--- config.mk ---
export PLATFORM = ihp-sg13g2
export DESIGN_NAME = rr_encoder_arbiter_flat
export DESIGN_NICKNAME = d
export VERILOG_FILES = /design/src/rtl/rr_encoder_arbiter_if.sv /design/src/rtl/rr_encoder_arbiter.sv /design/src/flat_wrapper.sv
export SDC_FILE = /design/constraint.sdc
export NUM_CORES = 1
export LEC_CHECK = 0
export ABC_AREA = 1
export BUFFER_PORTS_ARGS = -buffer_cell sg13g2_buf_2
export CAP_MARGIN = 20
export CELL_PAD_IN_SITES_DETAIL_PLACEMENT = 1
export CELL_PAD_IN_SITES_GLOBAL_PLACEMENT = 2
export CORE_MARGIN = 24
export CORE_UTILIZATION = 34
export CTS_CLUSTER_DIAMETER = 80
export DETAILED_ROUTE_END_ITERATION = 8
export PLACE_DENSITY_LB_ADDON = 0.1
export SLEW_MARGIN = 15
export SYNTH_ARGS = -nofsm -noshare
export SYNTH_HDL_FRONTEND = slang
export SYNTH_SLANG_ARGS = --single-unit
--- constraint.sdc ---
create_clock -name clk -period 2.4 [get_ports clk]
set_clock_uncertainty 0.05 [all_clocks]
set_input_delay 0.12 -clock clk [delete_from_list [all_inputs] [get_ports clk]]
set_output_delay 0.12 -clock clk [all_outputs]
set_load 0.005 [all_outputs]
--- src/rtl/rr_encoder_arbiter_if.sv ---
// -----------------------------------------------------------------------------
// rr_encoder_arbiter_if
//
// Bundles the request/grant signals of the 8-way round-robin / fixed-priority
// arbiter so the requester side and the arbiter side connect through one port.
//
// Signals:
//   req        requester -> arbiter  request vector, bit i = requester i
//   rr_en      requester -> arbiter  1 = round-robin, 0 = fixed priority
//   gnt        arbiter -> requester  one-hot grant (registered)
//   gnt_idx    arbiter -> requester  encoded owner index (registered)
//   gnt_valid  arbiter -> requester  high while gnt is nonzero
//   hold_cnt   arbiter -> requester  cycles the owner has held the grant, minus 1
//
// Modports:
//   master  the requester side (drives req / rr_en)
//   slave   the arbiter side (drives the grant outputs)
// -----------------------------------------------------------------------------
interface rr_encoder_arbiter_if #(
    parameter int N      = 8,
    parameter int IDX_W  = 3,
    parameter int HOLD_W = 4
);
    logic [N-1:0]      req;
    logic              rr_en;
    logic [N-1:0]      gnt;
    logic [IDX_W-1:0]  gnt_idx;
    logic              gnt_valid;
    logic [HOLD_W-1:0] hold_cnt;

    modport master (
        output req,
        output rr_en,
        input  gnt,
        input  gnt_idx,
        input  gnt_valid,
        input  hold_cnt
    );

    modport slave (
        input  req,
        input  rr_en,
        output gnt,
        output gnt_idx,
        output gnt_valid,
        output hold_cnt
    );
endinterface

--- src/rtl/rr_encoder_arbiter.sv ---
// -----------------------------------------------------------------------------
// rr_encoder_arbiter
//
// Shares one downstream resource between N (=8) requesters. At most one owner
// is granted at a time, chosen either round-robin (starting at rr_ptr) or by
// fixed priority (bit N-1 highest). The owner keeps the grant while it keeps
// requesting, up to MAX_HOLD consecutive cycles (0 = unlimited); on release or
// expiry the arbiter re-arbitrates in the same edge so there is no bubble.
//
// Ports:
//   clk   input  system clock, rising edge
//   rst   input  asynchronous, active-high reset
//   bus   slave modport of rr_encoder_arbiter_if:
//           req, rr_en                         (inputs)
//           gnt, gnt_idx, gnt_valid, hold_cnt  (registered outputs)
// -----------------------------------------------------------------------------
module rr_encoder_arbiter #(
    parameter int N        = 8,
    parameter int IDX_W    = 3,
    parameter int MAX_HOLD = 16
) (
    input  logic                  clk,
    input  logic                  rst,
    rr_encoder_arbiter_if.slave   bus
);

    localparam int HOLD_W = 4;
    localparam logic [HOLD_W-1:0] HOLD_SAT = '1;
    // Value of hold_cnt on the owner's last permitted cycle.
    localparam logic [HOLD_W-1:0] HOLD_LAST =
        HOLD_W'((MAX_HOLD == 0) ? 0 : (MAX_HOLD - 1));

    typedef enum logic [0:0] {
        IDLE  = 1'b0,
        GRANT = 1'b1
    } state_t;

    // Arbitration result: winner flag plus encoded index.
    typedef struct packed {
        logic             found;
        logic [IDX_W-1:0] idx;
    } win_t;

    state_t            state, state_n;
    logic [IDX_W-1:0]  rr_ptr, rr_ptr_n;
    logic [N-1:0]      gnt_r, gnt_n;
    logic [IDX_W-1:0]  idx_r, idx_n;
    logic              vld_r, vld_n;
    logic [HOLD_W-1:0] hold_r, hold_n;

    logic              released;
    logic              expired;
    logic              rearb;
    logic [IDX_W-1:0]  arb_ptr;
    win_t              win;

    // -------------------------------------------------------------------------
    // Round-robin search: first set bit at ptr, ptr+1, ... modulo N.
    // N is a power of two, so the IDX_W-bit add wraps naturally.
    // -------------------------------------------------------------------------
    function automatic win_t arb_rr(input logic [N-1:0] r,
                                    input logic [IDX_W-1:0] ptr);
        win_t             res;
        logic [IDX_W-1:0] cand;
        res = '0;
        for (int k = 0; k < N; k++) begin
            cand = ptr + IDX_W'(k);
            if (!res.found && r[cand]) begin
                res.found = 1'b1;
                res.idx   = cand;
            end
        end
        return res;
    endfunction

    // -------------------------------------------------------------------------
    // Fixed priority: highest set bit wins (ascending scan, last hit kept).
    // -------------------------------------------------------------------------
    function automatic win_t arb_fixed(input logic [N-1:0] r);
        win_t res;
        res = '0;
        for (int i = 0; i < N; i++) begin
            if (r[i]) begin
                res.found = 1'b1;
                res.idx   = IDX_W'(i);
            end
        end
        return res;
    endfunction

    function automatic logic [N-1:0] onehot(input logic [IDX_W-1:0] idx);
        return N'(1) << idx;
    endfunction

    // -------------------------------------------------------------------------
    // Next-state / next-output logic
    // -------------------------------------------------------------------------
    always_comb begin
        state_n  = state;
        rr_ptr_n = rr_ptr;
        gnt_n    = gnt_r;
        idx_n    = idx_r;
        vld_n    = vld_r;
        hold_n   = hold_r;
        released = 1'b0;
        expired  = 1'b0;
        rearb    = 1'b0;
        arb_ptr  = rr_ptr;
        win      = '0;

        case (state)
            IDLE: begin
                rearb = 1'b1;
            end
            GRANT: begin
                released = !bus.req[idx_r];
                expired  = (MAX_HOLD != 0) && (hold_r == HOLD_LAST);
                if (released || expired) begin
                    // Pointer advances past the outgoing owner in both modes,
                    // and the same-edge re-arbitration already uses it.
                    rr_ptr_n = idx_r + IDX_W'(1);
                    arb_ptr  = rr_ptr_n;
                    rearb    = 1'b1;
                end else if (hold_r != HOLD_SAT) begin
                    hold_n = hold_r + HOLD_W'(1);
                end
            end
            default: begin
                state_n = IDLE;
            end
        endcase

        if (rearb) begin
            // rr_en only matters at arbitration time; an established owner is
            // never affected by a mode change.
            win = bus.rr_en ? arb_rr(bus.req, arb_ptr) : arb_fixed(bus.req);
            if (win.found) begin
                state_n = GRANT;
                gnt_n   = onehot(win.idx);
                idx_n   = win.idx;
                vld_n   = 1'b1;
                hold_n  = '0;
            end else begin
                state_n = IDLE;
                gnt_n   = '0;
                idx_n   = '0;
                vld_n   = 1'b0;
                hold_n  = '0;
            end
        end
    end

    // -------------------------------------------------------------------------
    // State and output registers
    // -------------------------------------------------------------------------
    always_ff @(posedge clk or posedge rst) begin
        if (rst) begin
            state  <= IDLE;
            rr_ptr <= '0;
            gnt_r  <= '0;
            idx_r  <= '0;
            vld_r  <= 1'b0;
            hold_r <= '0;
        end else begin
            state  <= state_n;
            rr_ptr <= rr_ptr_n;
            gnt_r  <= gnt_n;
            idx_r  <= idx_n;
            vld_r  <= vld_n;
            hold_r <= hold_n;
        end
    end

    assign bus.gnt       = gnt_r;
    assign bus.gnt_idx   = idx_r;
    assign bus.gnt_valid = vld_r;
    assign bus.hold_cnt  = hold_r;

endmodule
--- src/flat_wrapper.sv ---
// flat-port wrapper written by rule: the top's interface ports become plain ports
module rr_encoder_arbiter_flat 
#(
    parameter int N        = 8,
    parameter int IDX_W    = 3,
    parameter int MAX_HOLD = 16
)
  (clk, rst, bus_req, bus_rr_en, bus_gnt, bus_gnt_idx, bus_gnt_valid, bus_hold_cnt);
  rr_encoder_arbiter_if #(.N(N), .IDX_W(IDX_W)) bus_i ();
  input  logic clk;
  input  logic rst;
  input wire logic [$bits(bus_i.req)-1:0] bus_req;
  input wire logic [$bits(bus_i.rr_en)-1:0] bus_rr_en;
  output wire logic [$bits(bus_i.gnt)-1:0] bus_gnt;
  output wire logic [$bits(bus_i.gnt_idx)-1:0] bus_gnt_idx;
  output wire logic [$bits(bus_i.gnt_valid)-1:0] bus_gnt_valid;
  output wire logic [$bits(bus_i.hold_cnt)-1:0] bus_hold_cnt;
  assign bus_i.req = bus_req;
  assign bus_i.rr_en = bus_rr_en;
  assign bus_gnt = bus_i.gnt;
  assign bus_gnt_idx = bus_i.gnt_idx;
  assign bus_gnt_valid = bus_i.gnt_valid;
  assign bus_hold_cnt = bus_i.hold_cnt;
  rr_encoder_arbiter #(.N(N), .IDX_W(IDX_W), .MAX_HOLD(MAX_HOLD)) u_core (.clk(clk), .rst(rst), .bus(bus_i));
endmodule
* After elaboration in Yosys (flattened, before gate mapping)
Cells that the tools add are included.
** Word-level totals
- Register bits after elaboration :: 19
- Input port bits :: 11
- Output and inout port bits :: 16
- Word-level logic and storage cells :: 102
** Operators by class
- Add/subtract/negate cells :: 9
- Magnitude comparators :: 9
- Equal/unequal tests :: 3
- Shift operators :: 1
- Mux-type cells :: 55
- Bitwise logic cells :: 1
- Reduce and logical (&&, ||, !) cells :: 19
** Operators by type and width (number)
- $mux 4 :: 30
- $lt 3x4->1 const B :: 9
- $bmux 1 s3 :: 9
- $add 3x3->3 const B :: 4
- $mux 1 :: 11
- $mux 3 :: 3
- $logic_not 1->1 :: 8
- $mux 8 :: 1
- $shl 1x3->8 const A :: 1
- $logic_and 1x1->1 :: 7
- $add 3x1->3 const B :: 2
- $add 3x2->3 const B :: 2
- $add 4x1->4 const B :: 1
- $eq 4x4->1 const B :: 1
- $ne 4x4->1 const B :: 1
- $reduce_bool 2->1 :: 2
- $reduce_and 3->1 :: 1
- $ne 2x1->1 const B :: 1
- $pmux 1 s2 :: 1
- $logic_or 1x1->1 :: 1
- $not 1->1 :: 1

* Longest topological paths before layout
Gate-level depths: netlist of the first run.
- Word-level depth :: 41
- Depth in mapped cells :: 29

* Worst setup path after synthesis of the first run
No wires, ideal clock.
- Kind :: reg2reg
- Start point :: register u_core.idx_r[0], in the netlist u_core.bus.gnt_idx[0]
- End point :: register u_core.gnt_r[5], in the netlist u_core.bus.gnt[5]
- Arrival time :: 1945 ps
- Data required time :: 2233 ps
- Path slack :: 288 ps
- Cell stages (with the launch flop) :: 27
- Buffers on the path :: 2
- Cell sequence :: dfrbpq_1 -> buf_16 -> nand2_1 -> nand2_1 -> nand2_1 -> nor2b_2 -> nor2b_2 -> nand2_2 -> nand2_2 -> nand2b_2 -> nand2_2 -> buf_8 -> nand2_1 -> xnor2_1 -> inv_1 -> nor2_1 -> nor2_2 -> nand3_1 -> nor2b_2 -> nand3_1 -> nand3_1 -> nand2_1 -> nand3_1 -> nand2_2 -> nor2_2 -> nand2_1 -> nand2_1
** Between the ends
- Longest elaborated chain between the ends :: 41
- Elaborated cells between the ends (all ways) :: 65
- Classes of those cells :: add/sub: 8; shift: 1; mux: 40; reduce/logical: 16
** Ends and longest elaborated chain
- start: declaration :: RTL line rr_encoder_arbiter.sv:47 : logic [IDX_W-1:0] idx_r, idx_n;
- start signal: assignment :: RTL line rr_encoder_arbiter.sv:168 : idx_r <= idx_n;
- branches (longest 41 deep; another with $add 3x1->3)
- end signal: assignment :: RTL line rr_encoder_arbiter.sv:167 : gnt_r <= gnt_n;
- end: declaration :: RTL line rr_encoder_arbiter.sv:46 : logic [N-1:0] gnt_r, gnt_n;
Parallel ways; which one is timed is not known. The select of a mux whose other input is x is not followed.
A chain may end at the register's enable or synchronous reset.

* Worst setup path in the final report of the first run
- Start point :: register u_core.idx_r[0], in the netlist u_core.bus.gnt_idx[0]
- End point :: register u_core.gnt_r[1], in the netlist u_core.bus.gnt[1]
** Between the ends
- Longest elaborated chain between the ends :: 41
- Elaborated cells between the ends (all ways) :: 65
- Classes of those cells :: add/sub: 8; shift: 1; mux: 40; reduce/logical: 16
** Ends and longest elaborated chain
- $bmux 1 s3 :: RTL line rr_encoder_arbiter.sv:116 : released = !bus.req[idx_r];
- $mux 1 (implied by the code) :: RTL line rr_encoder_arbiter.sv:116
- $logic_not 1->1 :: RTL line rr_encoder_arbiter.sv:116
- $logic_or 1x1->1 :: RTL line rr_encoder_arbiter.sv:118 : if (released || expired) begin
- $mux 3 (*) :: RTL line rr_encoder_arbiter.sv:118
- $mux 3 (*)
- named net u_core.arb_ptr[2] :: RTL line rr_encoder_arbiter.sv:54 : logic [IDX_W-1:0] arb_ptr;
- branches (longest 30 deep; another with $add 3x1->3)
- $mux 4 (*) :: RTL line rr_encoder_arbiter.sv:68 : if (!res.found && r[cand]) begin
- $mux 4 (*) :: RTL line rr_encoder_arbiter.sv:133 : if (rearb) begin
- $mux 4 (*) :: RTL line rr_encoder_arbiter.sv:136 : win = bus.rr_en ? arb_rr(bus.req, arb_ptr) : arb_fixed(bus.req);
- $shl 1x3->8 :: RTL line rr_encoder_arbiter.sv:92 : return N'(1) << idx;
- $mux 8 (*) :: RTL line rr_encoder_arbiter.sv:137 : if (win.found) begin
Mark *: on every way through the listed nets, which the timed path passes. The select of a mux whose other input is x is not followed.

==> metrics.txt, run 1 <==
Metal2 Wirelength 4140 um; Synth cell types 23; clock latency on the worst-skew pair ~0.19 ns; gr busiest metal Metal2; Iteration-0 DRC Markers approximately 110; Initial Util between 30% and 40%; routed wire length 7580 um; Metal4 usage 0%; Area Growth Syn to Fin 25.4%; Pre-Repair DR Iteration Count 4; Final Cycle Share 102%; register bit total from synthesis 19; Pins Over Slew Limit 0; Metal2 usage a little under an eighth; Metal4 WL between 15 and 20 um; pre-CTS setup slack -0.0736 ns; CTS sink count 19; Worst Reg-to-Reg Cells 27; Slew @ Worst Pin roughly 0.31 ns; worst-case clock buffer depth 2; Ports 27; status complete, but fails checks; Slew headroom between 80% and 90%; Fmax slightly above 400 MHz; Final GP Congestion approximately 0.47; top post-synthesis cells by area dfrbpq_1 32%, nand2_1 20%, nand3_1 14%; wire per inst between 20 and 25 um; Cells after DPL 307; Ys Warns 1; Num CTS Buffers 5; total number of vias ~1800; diodes inserted 0; largest net degree at the start of global routing 9; die width approximately 140 um; synthesized area 2930 um2; share of cells above drive strength 1 around 25%; top_reg_cell synth dfrbpq_1; total gr overflow 0; failing checks negative setup slack; core box area ~8100 um2; TAP cells 0; Setup Viol. Count Final 7; Setup crit end u_core.bus.gnt[1]$_DFFE_PP0P_; most frequent cell after synthesis nand2_1; hpwl dp 6000 um; FP Rows 23; Post-Layout Cell Count between 300 and 400; synth cell count leaders 79 x nand2_1, 44 x nand3_1, 29 x inv_1; CP Max Fanout 7; cell taking the most area after synthesis dfrbpq_1; worst stage delay on the critical path 0.26 ns; TritonCTS clock tree done; Yosys top cell area share a little under a third; Worst-path clk slew ~0.04 ns; Residual DRC 0; CP dominant cell by count nand2_2; first-pass GRT wire length roughly 11000 um; Metal3 routed WL 3420 um; max-fanout violation count 0; critical path class reg -> reg; WP data required ~2.4 ns; Synth Instances roughly 250; r2r endpoint u_core.bus.gnt[1]$_DFFE_PP0P_; setup slack, reg-to-reg -0.04 ns; Final #Nets 352; Die ar. approximately 20000 um2; initial antenna violation count 0; Net Count, Synth roughly 270; reg2reg start u_core.bus.gnt_idx[0]$_DFFE_PP0P_; final hold vios 0; vias in the first global route 1897; Period minus WS final about 2.4 ns; overall routing resource usage between 5 and 6%; grt Metal3 use under 10%; Post-DRT Antenna Nets 0; vias per cell approximately 5.4; Root Buffer buf_4; hold buffer count at CTS 0; Avg Synthesized Cell Area approximately 12 um2; Crit. End Element flop; Port-buffer cells 26; Worst Path Arrival 2.46 ns; sequential element share of the synthesized area between 30% and 40%; CP startpoint kind flop; Worst Setup SP u_core.bus.gnt_idx[0]$_DFFE_PP0P_; Clock H-tree levels 2; RSZ-0062 raised after global routing yes; final worst slack -0.0382 ns; chip height around 140 um; max_cap viols 0; CP max-delay cell dfrbpq_2; hold crit path type in -> reg
## routing by layer
metal   share of wire [%]  vias to the layer above
Metal1                  -                      992
Metal2                 55                      828
Metal3                 45                        7
Metal4               0.24                        0
Metal5                  0                        -
## through the flow
step	TNS (ns)	hold WS, ns	cell area [um2]	utilization [%]
global route	-2.51	0.131	3680	45.7
CTS	0	0.123	3440	42.7
floorplan	0	0.199	2930	-
detailed placement	-0.413	0.234	3310	41.2
global placement	-0.185	0.231	3310	41.2
finish	-0.168	0.125	3680	45.7
## placed cells by master, fill, tap and decap left out, drive strengths merged
cell    Yosys  final
nand2      93     93
buf         4     89
nand3      44     44
inv        31     32
nor2       21     21
dfrbpq     19     19
o21ai      10     10
a21oi       8      8
nor2b       8      8
nor3        5      5
nand2b      4      4
xnor2       3      3
nand4       2      2
xor2        1      1
and3        1      1
## worst min-delay path by stage
stage                                                start                               end  slack, ns  cells past startpoint
after global routing                            bus_req[0]          u_core.state$_DFFE_PP0P_       0.13                      3
after CTS                                       bus_req[0]          u_core.state$_DFFE_PP0P_       0.12                      3
after floorplan                                 bus_req[0]          u_core.state$_DFFE_PP0P_       0.20                      2
final                                           bus_req[0]          u_core.state$_DFFE_PP0P_       0.12                      3
after global placement    u_core.bus.hold_cnt[0]$_DFF_PP0_  u_core.bus.hold_cnt[0]$_DFF_PP0_       0.23                      1
after detailed placement  u_core.bus.hold_cnt[0]$_DFF_PP0_  u_core.bus.hold_cnt[0]$_DFF_PP0_       0.23                      1
## worst max-delay path: cells and delay by family (launching register included)
kind	cells	cell delay, ns
xor+xnor	1	0.12
simple gates	21	1.47
flops	1	0.26
buf+inv	5	0.40
## area by class of cell
class | instances | area, um2
Clock inverter | 1 | 5.44
Clock buffer | 5 | 72.6
Fill cell | 652 | 4370
Multi-Input combinational cell | 200 | 1800
Sequential cell | 19 | 934
Inverter | 31 | 185
Timing Repair Buffer | 84 | 684
## state kept, by name (all words and copies together), names as in the netlist
signal and cells:
u_core.bus.gnt_idx 3, u_core.bus.hold_cnt 4, u_core.bus.gnt 8, u_core.rr_ptr 3, u_core.state 1
## timing repair
item | in CTS | in global routing
gates resized for setup | 2 | 24
endpoints found under the setup margin | 11 | 11
setup buffers | 6 | 21
pin swaps | 4 | 20
## logic make-up (layout without fill, tap and decap cells)
logic type             after synthesis  after routing  share of synthesized area [%]
XOR/XNOR                             4              4                           1.98
flip-flops                          19             19                           31.7
AO/OA/AOI/OAI                       18             18                           5.57
AND/OR/NAND/NOR                    178            178                           51.0
buffers and inverters               35            121                           9.71
Power of run 1 is not shown: default switching activity piles up to over one toggle a cycle in this logic, so the estimate is an artifact.
==> run 2, diff against run 1 <==
- MAX_ROUTING_LAYER: unset -> Metal4
==> run 2 against run 1 <==
Critical path type unchanged; wire length up 2.5%; setup slack lost 0.032 ns; non-clock buffer count is 5 higher; cell area rose by 1.9%; largest cell class unchanged; sequential share of layout area shrank 0.43 points; the run still ends with negative setup slack unresolved; core utilization grew 0.88 points; critical endpoint unchanged; via count grew 1.4%.
==> metrics.txt, run 2 (same netlist as run 1, synthesis figures left out) <==
vias per cell 5.37 (about the same); final hold vios 0 (unchanged); worst stage delay on the critical path 0.26 ns (about the same); hold buffer count at CTS 0 (unchanged); CP bufs+invs 3 (-2); Cells after DPL 307 (unchanged); Period minus WS final 2.47 ns (+0.0325 ns); Worst Path Arrival 2.49 ns (+0.03 ns); Clock H-tree levels 2 (unchanged); Residual DRC 0 (unchanged); Slew @ Worst Pin 0.305 ns (-0.00361 ns); Slew headroom 87.9% (+0.14 points); vias in the first global route 1900 (+0.16%); max_cap viols 0 (unchanged); hpwl dp 6000 um (unchanged); hold path cells 3 (unchanged); total gr overflow 0 (unchanged); share of cells above drive strength 1 25.5% (+0.21 points); CP Max Fanout 8 (+1); CP startpoint kind flop; critical path class reg -> reg; CTS sink count 19 (unchanged); Pins Over Slew Limit 0 (unchanged); worst-case clock buffer depth 2 (unchanged); Worst Reg-to-Reg Cells 27 (unchanged); core box area 8050 um2 (unchanged); first-pass GRT wire length 11300 um (+0.58%); Post-Route Utilization 46.6% (+0.88 points); initial antenna violation count 0 (unchanged); final worst slack -0.0707 ns (-0.0325 ns); failing checks negative setup slack; Pre-Repair DR Iteration Count 4 (unchanged); clock latency on the worst-skew pair 0.19 ns (about the same); Final GP Congestion 0.578 (+23%); Area Growth Syn to Fin 27.8%; wire per inst 22.5 um (+1.0%); Setup Viol. Count Final 10 (+3); TritonCTS clock tree done; Crit. End Element flop; CP dominant cell by count nand2_2; diodes inserted 0 (unchanged); Worst-path clk slew 0.04 ns (about the same); fill count 655 (+0.46%); Final Cycle Share 103% (+1.4 points); Fmax 405 MHz (-1.3%); Ports 27 (unchanged); Port-buffer cells 26 (unchanged); Root Buffer buf_4; chip height 141 um (unchanged); hold crit path type in -> reg; status complete, but fails checks; TNS Setup -0.514 ns (-0.346 ns); WP data required 2.42 ns (about the same); commonest cells after routing, fill and taps aside 64 x nand2_1, 56 x buf_1, 44 x nand3_1, 30 x buf_2; die width 141 um (unchanged); max-fanout violation count 0 (unchanged); number of flip-flops in the largest register 8 (unchanged); hold endpoint u_core.state$_DFFE_PP0P_; Hold Crit Start bus_req[0]; reg2reg start u_core.bus.gnt_idx[0]$_DFFE_PP0P_; routed wire length 7770 um (+2.5%); most common cell after layout, fill and taps aside nand2_1; FP Rows 23 (unchanged); RSZ-0062 raised after global routing yes; Post-DRT Antenna Nets 0 (unchanged); overall routing resource usage 7.06% (+2.0 points); largest net degree at the start of global routing 9 (unchanged); Die ar. 19900 um2 (unchanged); Iteration-0 DRC Markers 103 (-2.8%); r2r endpoint u_core.bus.gnt[1]$_DFFE_PP0P_; setup slack, reg-to-reg -0.07 ns (-0.03 ns); Post-Layout Cell Count 345 (+1.5%); total number of vias 1853 (+1.4%); Num CTS Buffers 5 (unchanged); CP max-delay cell dfrbpq_2; Multi-input gate area 1800 um2 (+0.20%); delay-heaviest family, CP simple AND/OR/NAND/NOR gates; Final #Nets 357 (+1.4%); Initial Util 36.4% (unchanged); TAP cells 0 (unchanged); register area 936 um2 (+0.19%)
-- run 2: timing repair --
| action | CTS | global route |
|---|---|---|
| gates resized for setup | 2 | 29 |
| pin swaps | 4 | 26 |
| setup buffers | 6 | 27 |
| endpoints found under the setup margin | 11 | 11 |
-- run 2: area by class of cell --
type / instances / share of cell area, %
repair buffers: 89 / 20.0
clock inverters: 1 / 0.145
inverters: 31 / 4.93
multi-input cells: 200 / 48.0
flip-flops and latches: 19 / 25.0
clock buffers: 5 / 1.94
-- run 2: worst register-to-register path, stage by stage (launching register included) --
cell,delay [ns]
dfrbpq_2,0.26
inv_8,0.05
nand2_2,0.03
nand2_2,0.05
nand2_1,0.03
nor2b_2,0.10
nor2b_2,0.04
nand2_2,0.06
nand2_2,0.09
buf_1,0.09
nand2b_2,0.04
nand2_2,0.13
buf_8,0.12
nand2_1,0.04
nand3_1,0.09
nand3_1,0.09
nand2_2,0.09
nor2_2,0.07
nand3_1,0.14
nor2b_2,0.09
nand3_1,0.11
nand3_1,0.07
nand2_1,0.06
nand3_1,0.05
nand2_2,0.11
nor2_2,0.10
nand2_2,0.06
nand2_2,0.03
-- run 2: layer usage --
metal / wire length (um) / part of all wire [%] / global-route usage (%) / vias to the layer above
Metal4: 24 / 0.31 / 0 / 0
Metal3: 3470 / 45 / 8.79 / 8
Metal5: 0 / 0 / - / -
Metal1: - / - / - / 1003
Metal2: 4270 / 55 / 11.9 / 842
-- run 2: metrics by stage --
step | setup WS, ns | area [um2] | hold slack (ns)
floorplan | 0.288 | 2930 | 0.199
detailed placement | -0.0736 | 3310 | 0.234
CTS | 0.00116 | 3440 | 0.123
finish | -0.0707 | 3750 | 0.132
global placement | -0.0388 | 3310 | 0.231
global route | -0.288 | 3750 | 0.138
-- run 2: worst max-delay path by stage --
stage               slack [ns]  depth (start not counted)                       endpoint                         startpoint
finish                   -0.07                         27  u_core.bus.gnt[1]$_DFFE_PP0P_  u_core.bus.gnt_idx[0]$_DFFE_PP0P_
global route             -0.29                         27  u_core.bus.gnt[7]$_DFFE_PP0P_  u_core.bus.gnt_idx[0]$_DFFE_PP0P_
CTS                      0.001                         26  u_core.bus.gnt[1]$_DFFE_PP0P_   u_core.bus.hold_cnt[0]$_DFF_PP0_
detailed placement       -0.07                         24  u_core.bus.gnt[1]$_DFFE_PP0P_  u_core.bus.gnt_idx[0]$_DFFE_PP0P_
global placement         -0.04                         23  u_core.bus.gnt[1]$_DFFE_PP0P_  u_core.bus.gnt_idx[0]$_DFFE_PP0P_
floorplan                 0.29                         26  u_core.bus.gnt[5]$_DFFE_PP0P_  u_core.bus.gnt_idx[0]$_DFFE_PP0P_
Power of run 2 is left out for the same reason.
